`src/rtl/dot_product_scheduler_pkg.sv`:
```
// Shared types and default timing constants for the dot-product scheduler.
// The engine result is a signed 8.18 fixed-point value.
package dot_product_scheduler_pkg;

  localparam int RESULT_W       = 26;
  localparam int DEF_ROWS       = 28;
  localparam int DEF_ROW_CYCLES = 7;
  localparam int DEF_RESULT_LAT = 284;

  typedef logic signed [RESULT_W-1:0] result_t;

  typedef enum logic [2:0] {
    IDLE,
    ENG_RST,
    RUN,
    CAPTURE,
    DONE
  } state_t;

endpackage

```
`src/rtl/dot_product_scheduler_argmax_tracker.sv`:
```
// Running arg-max over the neuron results of one image; on equal values the
// earlier (lower-index) neuron is kept.
module argmax_tracker
  import dot_product_scheduler_pkg::*;
(
  input  logic       clk,
  input  logic       rst_n,
  input  logic       clear_i,
  input  logic       update_i,
  input  logic       first_i,
  input  logic [3:0] idx_i,
  input  result_t    value_i,
  output logic [3:0] max_idx_o,
  output result_t    max_val_o
);

  logic [3:0] idx_q, idx_d;
  result_t    val_q, val_d;
  logic       take;

  always_comb begin
    take  = first_i || (value_i > val_q);
    idx_d = idx_q;
    val_d = val_q;
    if (clear_i) begin
      idx_d = '0;
      val_d = '0;
    end else if (update_i && take) begin
      idx_d = idx_i;
      val_d = value_i;
    end
  end

  always_ff @(posedge clk or negedge rst_n) begin
    if (!rst_n) begin
      idx_q <= '0;
      val_q <= '0;
    end else begin
      idx_q <= idx_d;
      val_q <= val_d;
    end
  end

  assign max_idx_o = idx_q;
  assign max_val_o = val_q;

endmodule

```
`src/rtl/dot_product_scheduler.sv`:
```
// Sequences the dot-product engine through every output neuron of one image,
// captures each result and reports the winning class.
module dot_product_scheduler
  import dot_product_scheduler_pkg::*;
#(
  parameter int NUM_NEURONS = 10,
  parameter int ROWS        = DEF_ROWS,
  parameter int ROW_CYCLES  = DEF_ROW_CYCLES,
  parameter int RESULT_LAT  = DEF_RESULT_LAT
) (
  input  logic       clk,
  input  logic       GlobalReset,
  input  logic       start,
  input  logic       abort,
  input  result_t    eng_value,
  output logic       eng_rst,
  output logic [3:0] neuron_idx,
  output logic [4:0] row_addr,
  output logic       busy,
  output logic       neuron_valid,
  output result_t    neuron_data,
  output logic       done,
  output logic [3:0] class_out,
  output result_t    max_value
);

  localparam int CNT_W = $clog2(RESULT_LAT + 1);
  localparam int SUB_W = $clog2(ROW_CYCLES + 1);

  state_t           state_q, state_d;
  logic [CNT_W-1:0] cnt_q, cnt_d;
  logic [SUB_W-1:0] sub_q, sub_d;
  logic [4:0]       row_q, row_d;
  logic [3:0]       idx_q, idx_d;
  result_t          data_q, data_d;
  logic [3:0]       class_q, class_d;
  result_t          maxv_q, maxv_d;

  logic             trk_clear, trk_update;
  logic [3:0]       trk_idx;
  result_t          trk_val;

  always_comb begin
    state_d    = state_q;
    cnt_d      = cnt_q;
    sub_d      = sub_q;
    row_d      = row_q;
    idx_d      = idx_q;
    data_d     = data_q;
    class_d    = class_q;
    maxv_d     = maxv_q;
    trk_clear  = 1'b0;
    trk_update = 1'b0;

    case (state_q)
      IDLE: begin
        if (start && !abort) begin
          state_d   = ENG_RST;
          idx_d     = '0;
          cnt_d     = '0;
          sub_d     = '0;
          row_d     = '0;
          trk_clear = 1'b1;
        end
      end
      ENG_RST: begin
        state_d = RUN;
        cnt_d   = '0;
        sub_d   = '0;
        row_d   = '0;
      end
      RUN: begin
        cnt_d = cnt_q + 1'b1;
        // Row address advances on sub-counter wrap instead of dividing cnt.
        if (sub_q == SUB_W'(ROW_CYCLES - 1)) begin
          sub_d = '0;
          if (row_q != 5'(ROWS - 1)) row_d = row_q + 5'd1;
        end else begin
          sub_d = sub_q + 1'b1;
        end
        if (cnt_q == CNT_W'(RESULT_LAT - 1)) state_d = CAPTURE;
      end
      CAPTURE: begin
        data_d     = eng_value;
        trk_update = 1'b1;
        if (idx_q == 4'(NUM_NEURONS - 1)) begin
          state_d = DONE;
        end else begin
          state_d = ENG_RST;
          idx_d   = idx_q + 4'd1;
          cnt_d   = '0;
          sub_d   = '0;
          row_d   = '0;
        end
      end
      DONE: begin
        class_d = trk_idx;
        maxv_d  = trk_val;
        state_d = IDLE;
      end
      default: state_d = IDLE;
    endcase

    // Abort discards whatever this cycle would have produced.
    if (abort && (state_q != IDLE)) begin
      state_d    = IDLE;
      cnt_d      = '0;
      sub_d      = '0;
      row_d      = '0;
      idx_d      = idx_q;
      data_d     = data_q;
      class_d    = class_q;
      maxv_d     = maxv_q;
      trk_update = 1'b0;
    end
  end

  always_ff @(posedge clk or negedge GlobalReset) begin
    if (!GlobalReset) begin
      state_q <= IDLE;
      cnt_q   <= '0;
      sub_q   <= '0;
      row_q   <= '0;
      idx_q   <= '0;
      data_q  <= '0;
      class_q <= '0;
      maxv_q  <= '0;
    end else begin
      state_q <= state_d;
      cnt_q   <= cnt_d;
      sub_q   <= sub_d;
      row_q   <= row_d;
      idx_q   <= idx_d;
      data_q  <= data_d;
      class_q <= class_d;
      maxv_q  <= maxv_d;
    end
  end

  argmax_tracker u_tracker (
    .clk       (clk),
    .rst_n     (GlobalReset),
    .clear_i   (trk_clear),
    .update_i  (trk_update),
    .first_i   (idx_q == 4'd0),
    .idx_i     (idx_q),
    .value_i   (eng_value),
    .max_idx_o (trk_idx),
    .max_val_o (trk_val)
  );

  // neuron_data shows the live result while neuron_valid is up, then holds it.
  assign eng_rst      = (state_q == IDLE) || (state_q == ENG_RST);
  assign busy         = (state_q != IDLE);
  assign neuron_valid = (state_q == CAPTURE) && !abort;
  assign done         = (state_q == DONE) && !abort;
  assign neuron_idx   = idx_q;
  assign row_addr     = row_q;
  assign neuron_data  = (state_q == CAPTURE) ? eng_value : data_q;
  assign class_out    = class_q;
  assign max_value    = maxv_q;

endmodule

```
`config.mk`:
```
export PLATFORM = ihp-sg13g2
export DESIGN_NAME = dot_product_scheduler
export DESIGN_NICKNAME = d
export VERILOG_FILES = /design/src/rtl/dot_product_scheduler_pkg.sv /design/src/rtl/dot_product_scheduler_argmax_tracker.sv /design/src/rtl/dot_product_scheduler.sv
export SDC_FILE = /design/constraint.sdc
export NUM_CORES = 1
export LEC_CHECK = 0
export BUFFER_PORTS_ARGS = -buffer_cell sg13g2_buf_2
export CORE_MARGIN = 20
export CORE_UTILIZATION = 55
export DETAILED_ROUTE_END_ITERATION = 8
export PLACE_DENSITY = 0.9
export SYNTH_ARGS = -nofsm -noshare
export SYNTH_HDL_FRONTEND = slang
export SYNTH_SLANG_ARGS = --single-unit
```
`constraint.sdc`:
```
create_clock -name clk -period 2.5 [get_ports clk]
set_input_delay 0.25 -clock clk [delete_from_list [all_inputs] [get_ports clk]]
set_output_delay 0.25 -clock clk [all_outputs]
set_load 0.02 [all_outputs]
```
==> out/results.txt, run 1 <==
Sink Count = 110
Starting DRT DRC Count = 257
required time of the critical path = 2250 ps
skew final = 5.59 ps
die width = 178 um
P_leak = 485 nW
Top delay family on crit path = buffers and inverters
DRT Pass-1 Iters = 4
commonest non-fill, non-tap cell in the layout = dfrbpq_1
global-route wire length before repair = 30800 um
number of global-route vias before repair = 4403
most frequent cells in the layout = dfrbpq_1 (110), mux2_1 (106), buf_2 (99), buf_1 (40), o21ai_1 (37)
Crit path largest cell delay = 300 ps
WP data arrival = 1940 ps
Tcrit/Tclk final = 87.5%
Final Hold Viols = 0
worst skew pair latency = 340 ps
ant diodes = 0
P&R area growth vs syn = 11.8%
core area = 18200 um2
max-slew violation count = 0
worst slew pin tran = 423 ps
DRT Wirelength = 20100 um
Well Taps = 0
CP max FO = 8
Yosys cell types = 35
Yosys reg bits = 110
Mean Syn Cell Area = 19.3 um2
area occupied by multi-input gates = 4570 um2
num rows = 35
startpoint types = flop
register clock-pin slew on the reported worst setup and hold paths = 40 ps
final setup TNS = 0 ps
CP Buf/Inv Count = 3
pin count of the biggest net entering global routing = 17
cts repair resizes = 0
max-fanout violation count = 1
crit path from = state_q[0]
deepest clock path buffer count = 2
VDD IR max = 3.82 mV
Routed wire per std cell = 30.1 um
overall power = 4.97 mW
port bufs = 98
Max Cap Viol = 0
share of cells above drive strength 1 = 19.3%
fin crit period = 2190 ps
CP Capture Type = output port
failing checks = fanout limit
crit-path cells = nand2_2 -> nor2_1 -> buf_1 -> buf_1 -> mux2_1 -> buf_2
Post-DP HPWL = 15800 um
CTS H-tree depth = 4
Fmax = 0.457 GHz
IO Count = 99
Total GRT Usage = 8.53%
clk root buf = buf_4
GPL Wtd Cong = 0.526
CTS tree = built
Top FF cell, synth = dfrbpq_1
Synthesis Warnings = 1
Cell Area, Synth = 10400 um2
worst min-delay path class = in2async
Placed Cells = 648
chip height = 178 um
# setup viols final = 0
drt drc = 0
Initial Utilization = 57.5%
outcome = finished, violations left
initial antenna violation count = 0
DIE AREA = 31600 um2
syn nets = 572
Setup Fix Bufs, Post-CTS = 0
critical path's most frequent cell = buf_1
Worst path slowest cell = buf_1
Crit Path Category = reg2out
power per standard cell area = 426 nW/um2
reg2reg start = state_q[0]
final cell count without fillers = 667
register area = 5390 um2
Final Instance Area = 11700 um2
sequential cell area fraction in the yosys report = 51.6%
TritonCTS Buffers = 17
worst relative slew slack = 83.1%
hold-fix buffers at CTS = 0
GR Overflow Total = 0
unrepaired setup endpoints after global routing = no
Post-layout nets = 697
fill count = 843
Synth Instances = 542
DP Area = 11300 um2
post-route ant nets = 0
vias after detailed routing = 4439
Via density = 6.66
## final timing paths
kind | end | slack [ps] | cells after the start
max in group asynchronous | neuron_idx[1] | 1570 | 4
setup / recovery | neuron_data[5] | 310 | 6
hold reg to reg | max_value[6] | 280 | 2
min in group clk | u_tracker.max_val_o[14] | 190 | 3
hold / removal | row_addr[2] | 160 | 1
setup reg to reg | u_tracker.max_val_o[9] | 620 | 8
## registers in the layout, indices dropped and copies added (netlist names)
| signal | count |
|---|---|
| data_q | 26 |
| max_value | 26 |
| u_tracker.max_val_o | 26 |
| cnt_q | 9 |
| row_addr | 5 |
| class_out | 4 |
| neuron_idx | 4 |
| u_tracker.max_idx_o | 4 |
| state_q | 3 |
| sub_q | 3 |
## synth_stat cells, types with 7 or more instances
cell type | count | area [um2]
dfrbpq_1 | 110 | 5390
mux2_1 | 106 | 1920
o21ai_1 | 37 | 336
and2_1 | 31 | 281
nor2_1 | 30 | 218
nand2b_1 | 26 | 236
inv_1 | 24 | 131
nand2_1 | 23 | 167
a21oi_1 | 18 | 163
nand3_1 | 17 | 154
xor2_1 | 16 | 232
buf_1 | 15 | 109
nor2b_1 | 9 | 81.6
nor4_1 | 9 | 98.0
buf_2 | 8 | 72.6
nand4_1 | 8 | 87.1
buf_4 | 7 | 102
nor3_1 | 7 | 63.5
## logic make-up after synthesis
kind of cell / after synthesis / share of synthesized area, %
simple gates: 180 / 16.0
xor+xnor: 21 / 2.92
compound gates: 67 / 6.27
mux: 107 / 18.6
buf+inv: 57 / 4.64
flops: 110 / 51.6
## power breakdown
part	total, mW	switching [mW]	internal (mW)
logic	1.05	0.515	0.535
registers	3.03	0.185	2.84
clock network	0.897	0.411	0.486
total	4.97	1.11	3.86
## routing by layer
metal	routed length (um)	vias to the layer above	GRT usage, %	part of all wire (%)
Metal4	681	2	0.0289	3.4
Metal1	-	2207	-	-
Metal2	10600	2066	21.8	53
Metal5	7	-	0	0.035
Metal3	8830	164	13.3	44
## per-stage QoR
stage / worst slack [ps] / hold slack [ps] / utilization, %
floorplan: 1140 / 272 / -
global placement: 701 / 274 / 62.1
detailed placement: 646 / 275 / 62.1
CTS: 309 / 150 / 64.3
global route: 180 / 158 / 64.3
finish: 314 / 159 / 64.3
## area by class of cell
type                            count  share of cell area (%)
Clock buffer                       17                    3.35
Clock inverter                      2                  0.0932
Inverter                           24                    1.12
Multi-Input combinational cell    375                    39.1
Sequential cell                   110                    46.1
Timing Repair Buffer              139                    10.2
(Power assumes the default switching activity.)
==> inputs of run 2 (changes only) <==
--- a/config.mk
+++ b/config.mk
@@ -10,6 +10,7 @@
 export CORE_UTILIZATION = 55
 export DETAILED_ROUTE_END_ITERATION = 8
 export PLACE_DENSITY = 0.9
+export REMOVE_ABC_BUFFERS = 1
 export SYNTH_ARGS = -nofsm -noshare
 export SYNTH_HDL_FRONTEND = slang
 export SYNTH_SLANG_ARGS = --single-unit
==> out/results.txt, run 2 (synthesis gave the netlist of run 1 again) <==
outcome = finished, violations left
failing checks = fanout limit
Post-layout nets = 696 (-0.14%)
CP Capture Type = output port
IO Count = 99 (unchanged)
power per standard cell area = 426 nW/um2 (+0.15%)
WP data arrival = 1940 ps (about the same)
# setup viols final = 0 (unchanged)
Tcrit/Tclk final = 87.6% (+0.16 points)
Crit Path Category = reg2out
chip height = 178 um (unchanged)
Fmax = 0.457 GHz (-0.18%)
Total GRT Usage = 8.65% (+0.12 points)
Routed wire per std cell = 30.2 um (+0.24%)
Final Hold Slack = 103 ps (-56.5 ps)
VDD IR max = 4.18 mV (+9.3%)
max-slew violation count = 0 (unchanged)
number of global-route vias before repair = 4551 (+3.4%)
Metal4 wire length = 446 um (-35%)
final cell count without fillers = 666 (-0.15%)
Final Hold Viols = 0 (unchanged)
worst slew pin tran = 529 ps (+105 ps)
commonest non-fill, non-tap cell in the layout = dfrbpq_1
DIE AREA = 31600 um2 (unchanged)
unrepaired setup endpoints after global routing = no
port bufs = 98 (unchanged)
ant diodes = 0 (unchanged)
DRT Wirelength = 20100 um (about the same)
Well Taps = 0 (unchanged)
drt drc = 0 (unchanged)
Post-DP HPWL = 15800 um (+0.51%)
worst skew pair latency = 350 ps (about the same)
GPL Wtd Cong = 0.514 (-2.3%)
cts repair resizes = 0 (unchanged)
Starting DRT DRC Count = 227 (-12%)
most frequent cells in the layout = dfrbpq_1 (110), mux2_1 (106), buf_2 (98), buf_1 (40), o21ai_1 (37)
skew final = 11.9 ps (+6.34 ps)
hold-fix buffers at CTS = 0 (unchanged)
GR Overflow Total = 0 (unchanged)
length of routed wiring on Metal2 = 10900 um (+3.5%)
CP max FO = 8 (unchanged)
clk root buf = buf_4
Setup Fix Bufs, Post-CTS = 0 (unchanged)
CTS H-tree depth = 4 (unchanged)
DRT Pass-1 Iters = 4 (unchanged)
post-route ant nets = 0 (unchanged)
fill count = 866 (+2.7%)
Initial Utilization = 57.5% (unchanged)
Max Cap Viol = 0 (unchanged)
pin count of the biggest net entering global routing = 17 (unchanged)
Via density = 6.64 (-0.17%)
fin crit period = 2190 ps (+4.05 ps)
register clock-pin slew on the reported worst setup and hold paths = 40 ps (about the same)
deepest clock path buffer count = 2 (unchanged)
initial antenna violation count = 0 (unchanged)
startpoint types = flop
overall power = 4.98 mW (about the same)
TritonCTS Buffers = 17 (unchanged)
global-route wire length before repair = 31500 um (+2.2%)
num rows = 35 (unchanged)
worst relative slew slack = 78.9% (-4.2 points)
required time of the critical path = 2250 ps (about the same)
max-fanout violation count = 1 (unchanged)
Sink Count = 110 (unchanged)
CTS tree = built
routed wl Metal3 = 8700 um (-1.5%)
core area = 18200 um2 (unchanged)
worst min-delay path class = in2async
final setup TNS = 0 ps (unchanged)
vias after detailed routing = 4425 (-0.32%)
Placed Cells = 647 (-0.15%)
P&R area growth vs syn = 11.8% (about the same)
P_leak = 482 nW (-0.61%)
share of cells above drive strength 1 = 19.2% (-0.12 points)
die width = 178 um (unchanged)
run 2: changes by cell type in the layout (fill, tap and decap cells not counted):
cell / delta
buf_2: -1
run 2: power breakdown:
group	switching (mW)	internal, mW
Combinational	0.527	0.535
Sequential	0.171	2.84
Clock	0.416	0.486
run 2: through the flow:
stage,utilization (%),worst slack [ps],area [um2]
final,64.3,309,11700
after global routing,64.3,145,11700
after CTS,64.3,299,11700
after detailed placement,62.1,570,11300
after global placement,62.1,611,11300
after floorplan,-,-1.05,10100
run 2: layout make-up:
cell class / count / area [um2] / share of cell area (%)
flip-flops and latches: 110 / 5390 / 46.2
multi-input cells: 375 / 4570 / 39.2
repair buffers: 138 / 1180 / 10.1
clock buffers: 17 / 392 / 3.36
inverters: 24 / 131 / 1.12
clock inverters: 2 / 10.9 / 0.0932
run 2: final timing paths:
kind / start / to / slack, ps / cells past startpoint
setup / recovery: state_q[0] / neuron_data[7] / 310 / 6
hold / removal: GlobalReset / sub_q[0] / 100 / 1
setup reg to reg: state_q[0] / u_tracker.max_val_o[10] / 590 / 9
hold reg to reg: max_value[6] / max_value[6] / 290 / 2
min in group clk: start / state_q[0] / 180 / 4
max in group asynchronous: GlobalReset / u_tracker.max_val_o[16] / 1590 / 4
run 2: worst max-delay path: stages (launching register included):
cell and delay, ps:
dfrbpq_1 280, nand2_2 100, nor2_1 260, buf_1 320, buf_1 290, mux2_1 230
buf_2 110
run 2: metal layers:
layer | track usage (%) | vias up | share of wire [%]
Metal3 | 12.9 | 98 | 43
Metal5 | 0 | - | 0.11
Metal4 | 0 | 4 | 2.2
Metal2 | 22.9 | 2112 | 54
Metal1 | - | 2211 | -
==> inputs of run 3 (changes only) <==
--- a/config.mk
+++ b/config.mk
@@ -10,7 +10,6 @@
 export CORE_UTILIZATION = 55
 export DETAILED_ROUTE_END_ITERATION = 8
 export PLACE_DENSITY = 0.9
-export REMOVE_ABC_BUFFERS = 1
 export SYNTH_ARGS = -nofsm -noshare
 export SYNTH_HDL_FRONTEND = slang
 export SYNTH_SLANG_ARGS = --single-unit
==> constraint.sdc (replaced) <==
create_clock -name clk -period 2.27 [get_ports clk]
set_input_delay 0.227 -clock clk [delete_from_list [all_inputs] [get_ports clk]]
set_output_delay 0.227 -clock clk [all_outputs]
set_load 0.02 [all_outputs]
==> out/results.txt, run 3 (synthesis gave the netlist of run 1 again) <==
DRT Pass-1 Iters = 7 (+3)
worst relative slew slack = 78.0% (-0.89 points)
CTS H-tree depth = 4 (unchanged)
fin crit period = 2110 ps
Well Taps = 0 (unchanged)
hold-fix buffers at CTS = 0 (unchanged)
Tcrit/Tclk final = 92.8%
Setup Fix Bufs, Post-CTS = 0 (unchanged)
commonest non-fill, non-tap cell in the layout = dfrbpq_1
failing checks = fanout limit
Total GRT Usage = 8.57% (-0.076 points)
critical path's most frequent cell = buf_1
routed wl Metal3 = 8820 um (+1.4%)
core area = 18200 um2 (unchanged)
DP Area = 11300 um2 (+0.14%)
VDD IR max = 6.25 mV (+50%)
CP max FO = 8 (unchanged)
register clock-pin slew on the reported worst setup and hold paths = 40 ps (about the same)
Final Hold Viols = 0 (unchanged)
Starting DRT DRC Count = 275 (+21%)
deepest clock path buffer count = 2 (unchanged)
num rows = 35 (unchanged)
skew final = 12.7 ps (+0.781 ps)
Final Instance Area = 11700 um2 (+0.14%)
Worst path slowest cell = nor2_1
Initial Utilization = 57.5% (unchanged)
vias after detailed routing = 4411 (-0.32%)
reg2reg start = state_q[0]
outcome = finished, violations left
clk root buf = buf_4
CP Buf/Inv Count = 3 (unchanged)
GR Overflow Total = 0 (unchanged)
die width = 178 um (unchanged)
P&R area growth vs syn = 11.9%
final setup TNS = 0 ps (unchanged)
max-fanout violation count = 1 (unchanged)
most frequent cells in the layout = dfrbpq_1 (110), mux2_1 (106), buf_2 (99), buf_1 (41), o21ai_1 (37)
pin count of the biggest net entering global routing = 17 (unchanged)
unrepaired setup endpoints after global routing = no
worst slew pin tran = 551 ps (+22.3 ps)
Crit Path Category = reg2out
reg2reg path depth = 8 (-1)
worst skew pair latency = 340 ps (about the same)
Top delay family on crit path = buffers and inverters
Via density = 6.60 (-0.61%)
port bufs = 98 (unchanged)
ant diodes = 0 (unchanged)
CP Capture Type = output port
worst r2r dst = u_tracker.max_val_o[13]
# setup viols final = 0 (unchanged)
r2r setup slk = 340 ps (-250 ps)
DIE AREA = 31600 um2 (unchanged)
P_leak = 485 nW (+0.55%)
post-route ant nets = 0 (unchanged)
Max Cap Viol = 0 (unchanged)
TritonCTS Buffers = 17 (unchanged)
power per standard cell area = 469 nW/um2 (+10%)
required time of the critical path = 2040 ps (-210 ps)
CTS tree = built
length of routed wiring on Metal2 = 10200 um (-6.7%)
drt drc = 0 (unchanged)
Sink Count = 110 (unchanged)
Routed wire per std cell = 29.7 um (-1.5%)
IO Count = 99 (unchanged)
number of global-route vias before repair = 4454 (-2.1%)
share of cells above drive strength 1 = 19.3% (+0.092 points)
max-slew violation count = 0 (unchanged)
initial antenna violation count = 0 (unchanged)
WP data arrival = 1880 ps (-60 ps)
cts repair resizes = 0 (unchanged)
global-route wire length before repair = 30800 um (-2.2%)
Post-DP HPWL = 15900 um (+0.60%)
Crit path largest cell delay = 310 ps (about the same)
crit-path cells = nand2_2 -> nor2_1 -> buf_1 -> buf_1 -> mux2_1 -> buf_2
Metal4 wire length = 828 um (+86%)
worst min-delay path class = in2async
chip height = 178 um (unchanged)
Post-layout nets = 698 (+0.29%)
startpoint types = flop
GPL Wtd Cong = 0.526 (+2.5%)
Fmax = 0.475 GHz
DRT Wirelength = 19900 um (-1.3%)
[run 3: where the power goes]
group / total (mW) / switching [mW] / internal, mW
combinational: 1.17 / 0.578 / 0.589
clock: 0.988 / 0.452 / 0.535
sequential: 3.33 / 0.198 / 3.13
[run 3: worst max-delay path by stage]
stage / start / endpoint / slack [ps] / cells past startpoint
6_report: state_q[0] / neuron_data[8] / 160 / 6
3_5_place_dp: state_q[0] / u_tracker.max_val_o[13] / 330 / 8
2_1_floorplan: eng_value[8] / u_tracker.max_val_o[10] / 930 / 9
3_3_place_gp: eng_value[9] / u_tracker.max_val_o[13] / 520 / 9
5_1_grt: state_q[0] / neuron_data[4] / 20 / 6
4_1_cts: state_q[0] / neuron_data[8] / 120 / 6
[run 3: worst register-to-register path: stages, from the launching register on]
cell and delay [ps]:
dfrbpq_1 280, nand2_2 100, nor2_1 310, nand2b_1 210, o21ai_1 130, o21ai_1 90, a21oi_2 190, buf_1 280
mux2_1 230
[run 3: stage by stage]
| stage | hold slack (ps) | worst slack (ps) | power, mW | util (%) | std cells |
|---|---|---|---|---|---|
| floorplan | 272 | 929 | 4.11 | - | 542 |
| CTS | 124 | 123 | 5.50 | 64.4 | 668 |
| finish | 128 | 164 | 5.48 | 64.4 | 668 |
| detailed placement | 278 | 326 | 4.52 | 62.2 | 649 |
| global placement | 271 | 519 | 4.46 | 62.2 | 649 |
| global route | 120 | 17.9 | 5.68 | 64.4 | 668 |
[run 3: layout make-up]
type | count | area [um2]
Fill cell | 845 | 6470
Sequential cell | 110 | 5390
Multi-Input combinational cell | 375 | 4570
Timing Repair Buffer | 140 | 1200
Clock buffer | 17 | 392
Inverter | 24 | 131
Clock inverter | 2 | 10.9
[run 3: metal layers]
layer	share of wire [%]	GRT usage, %
Metal3	44	13.7
Metal2	51	21.4
Metal5	0.020	0
Metal4	4.2	0.0577
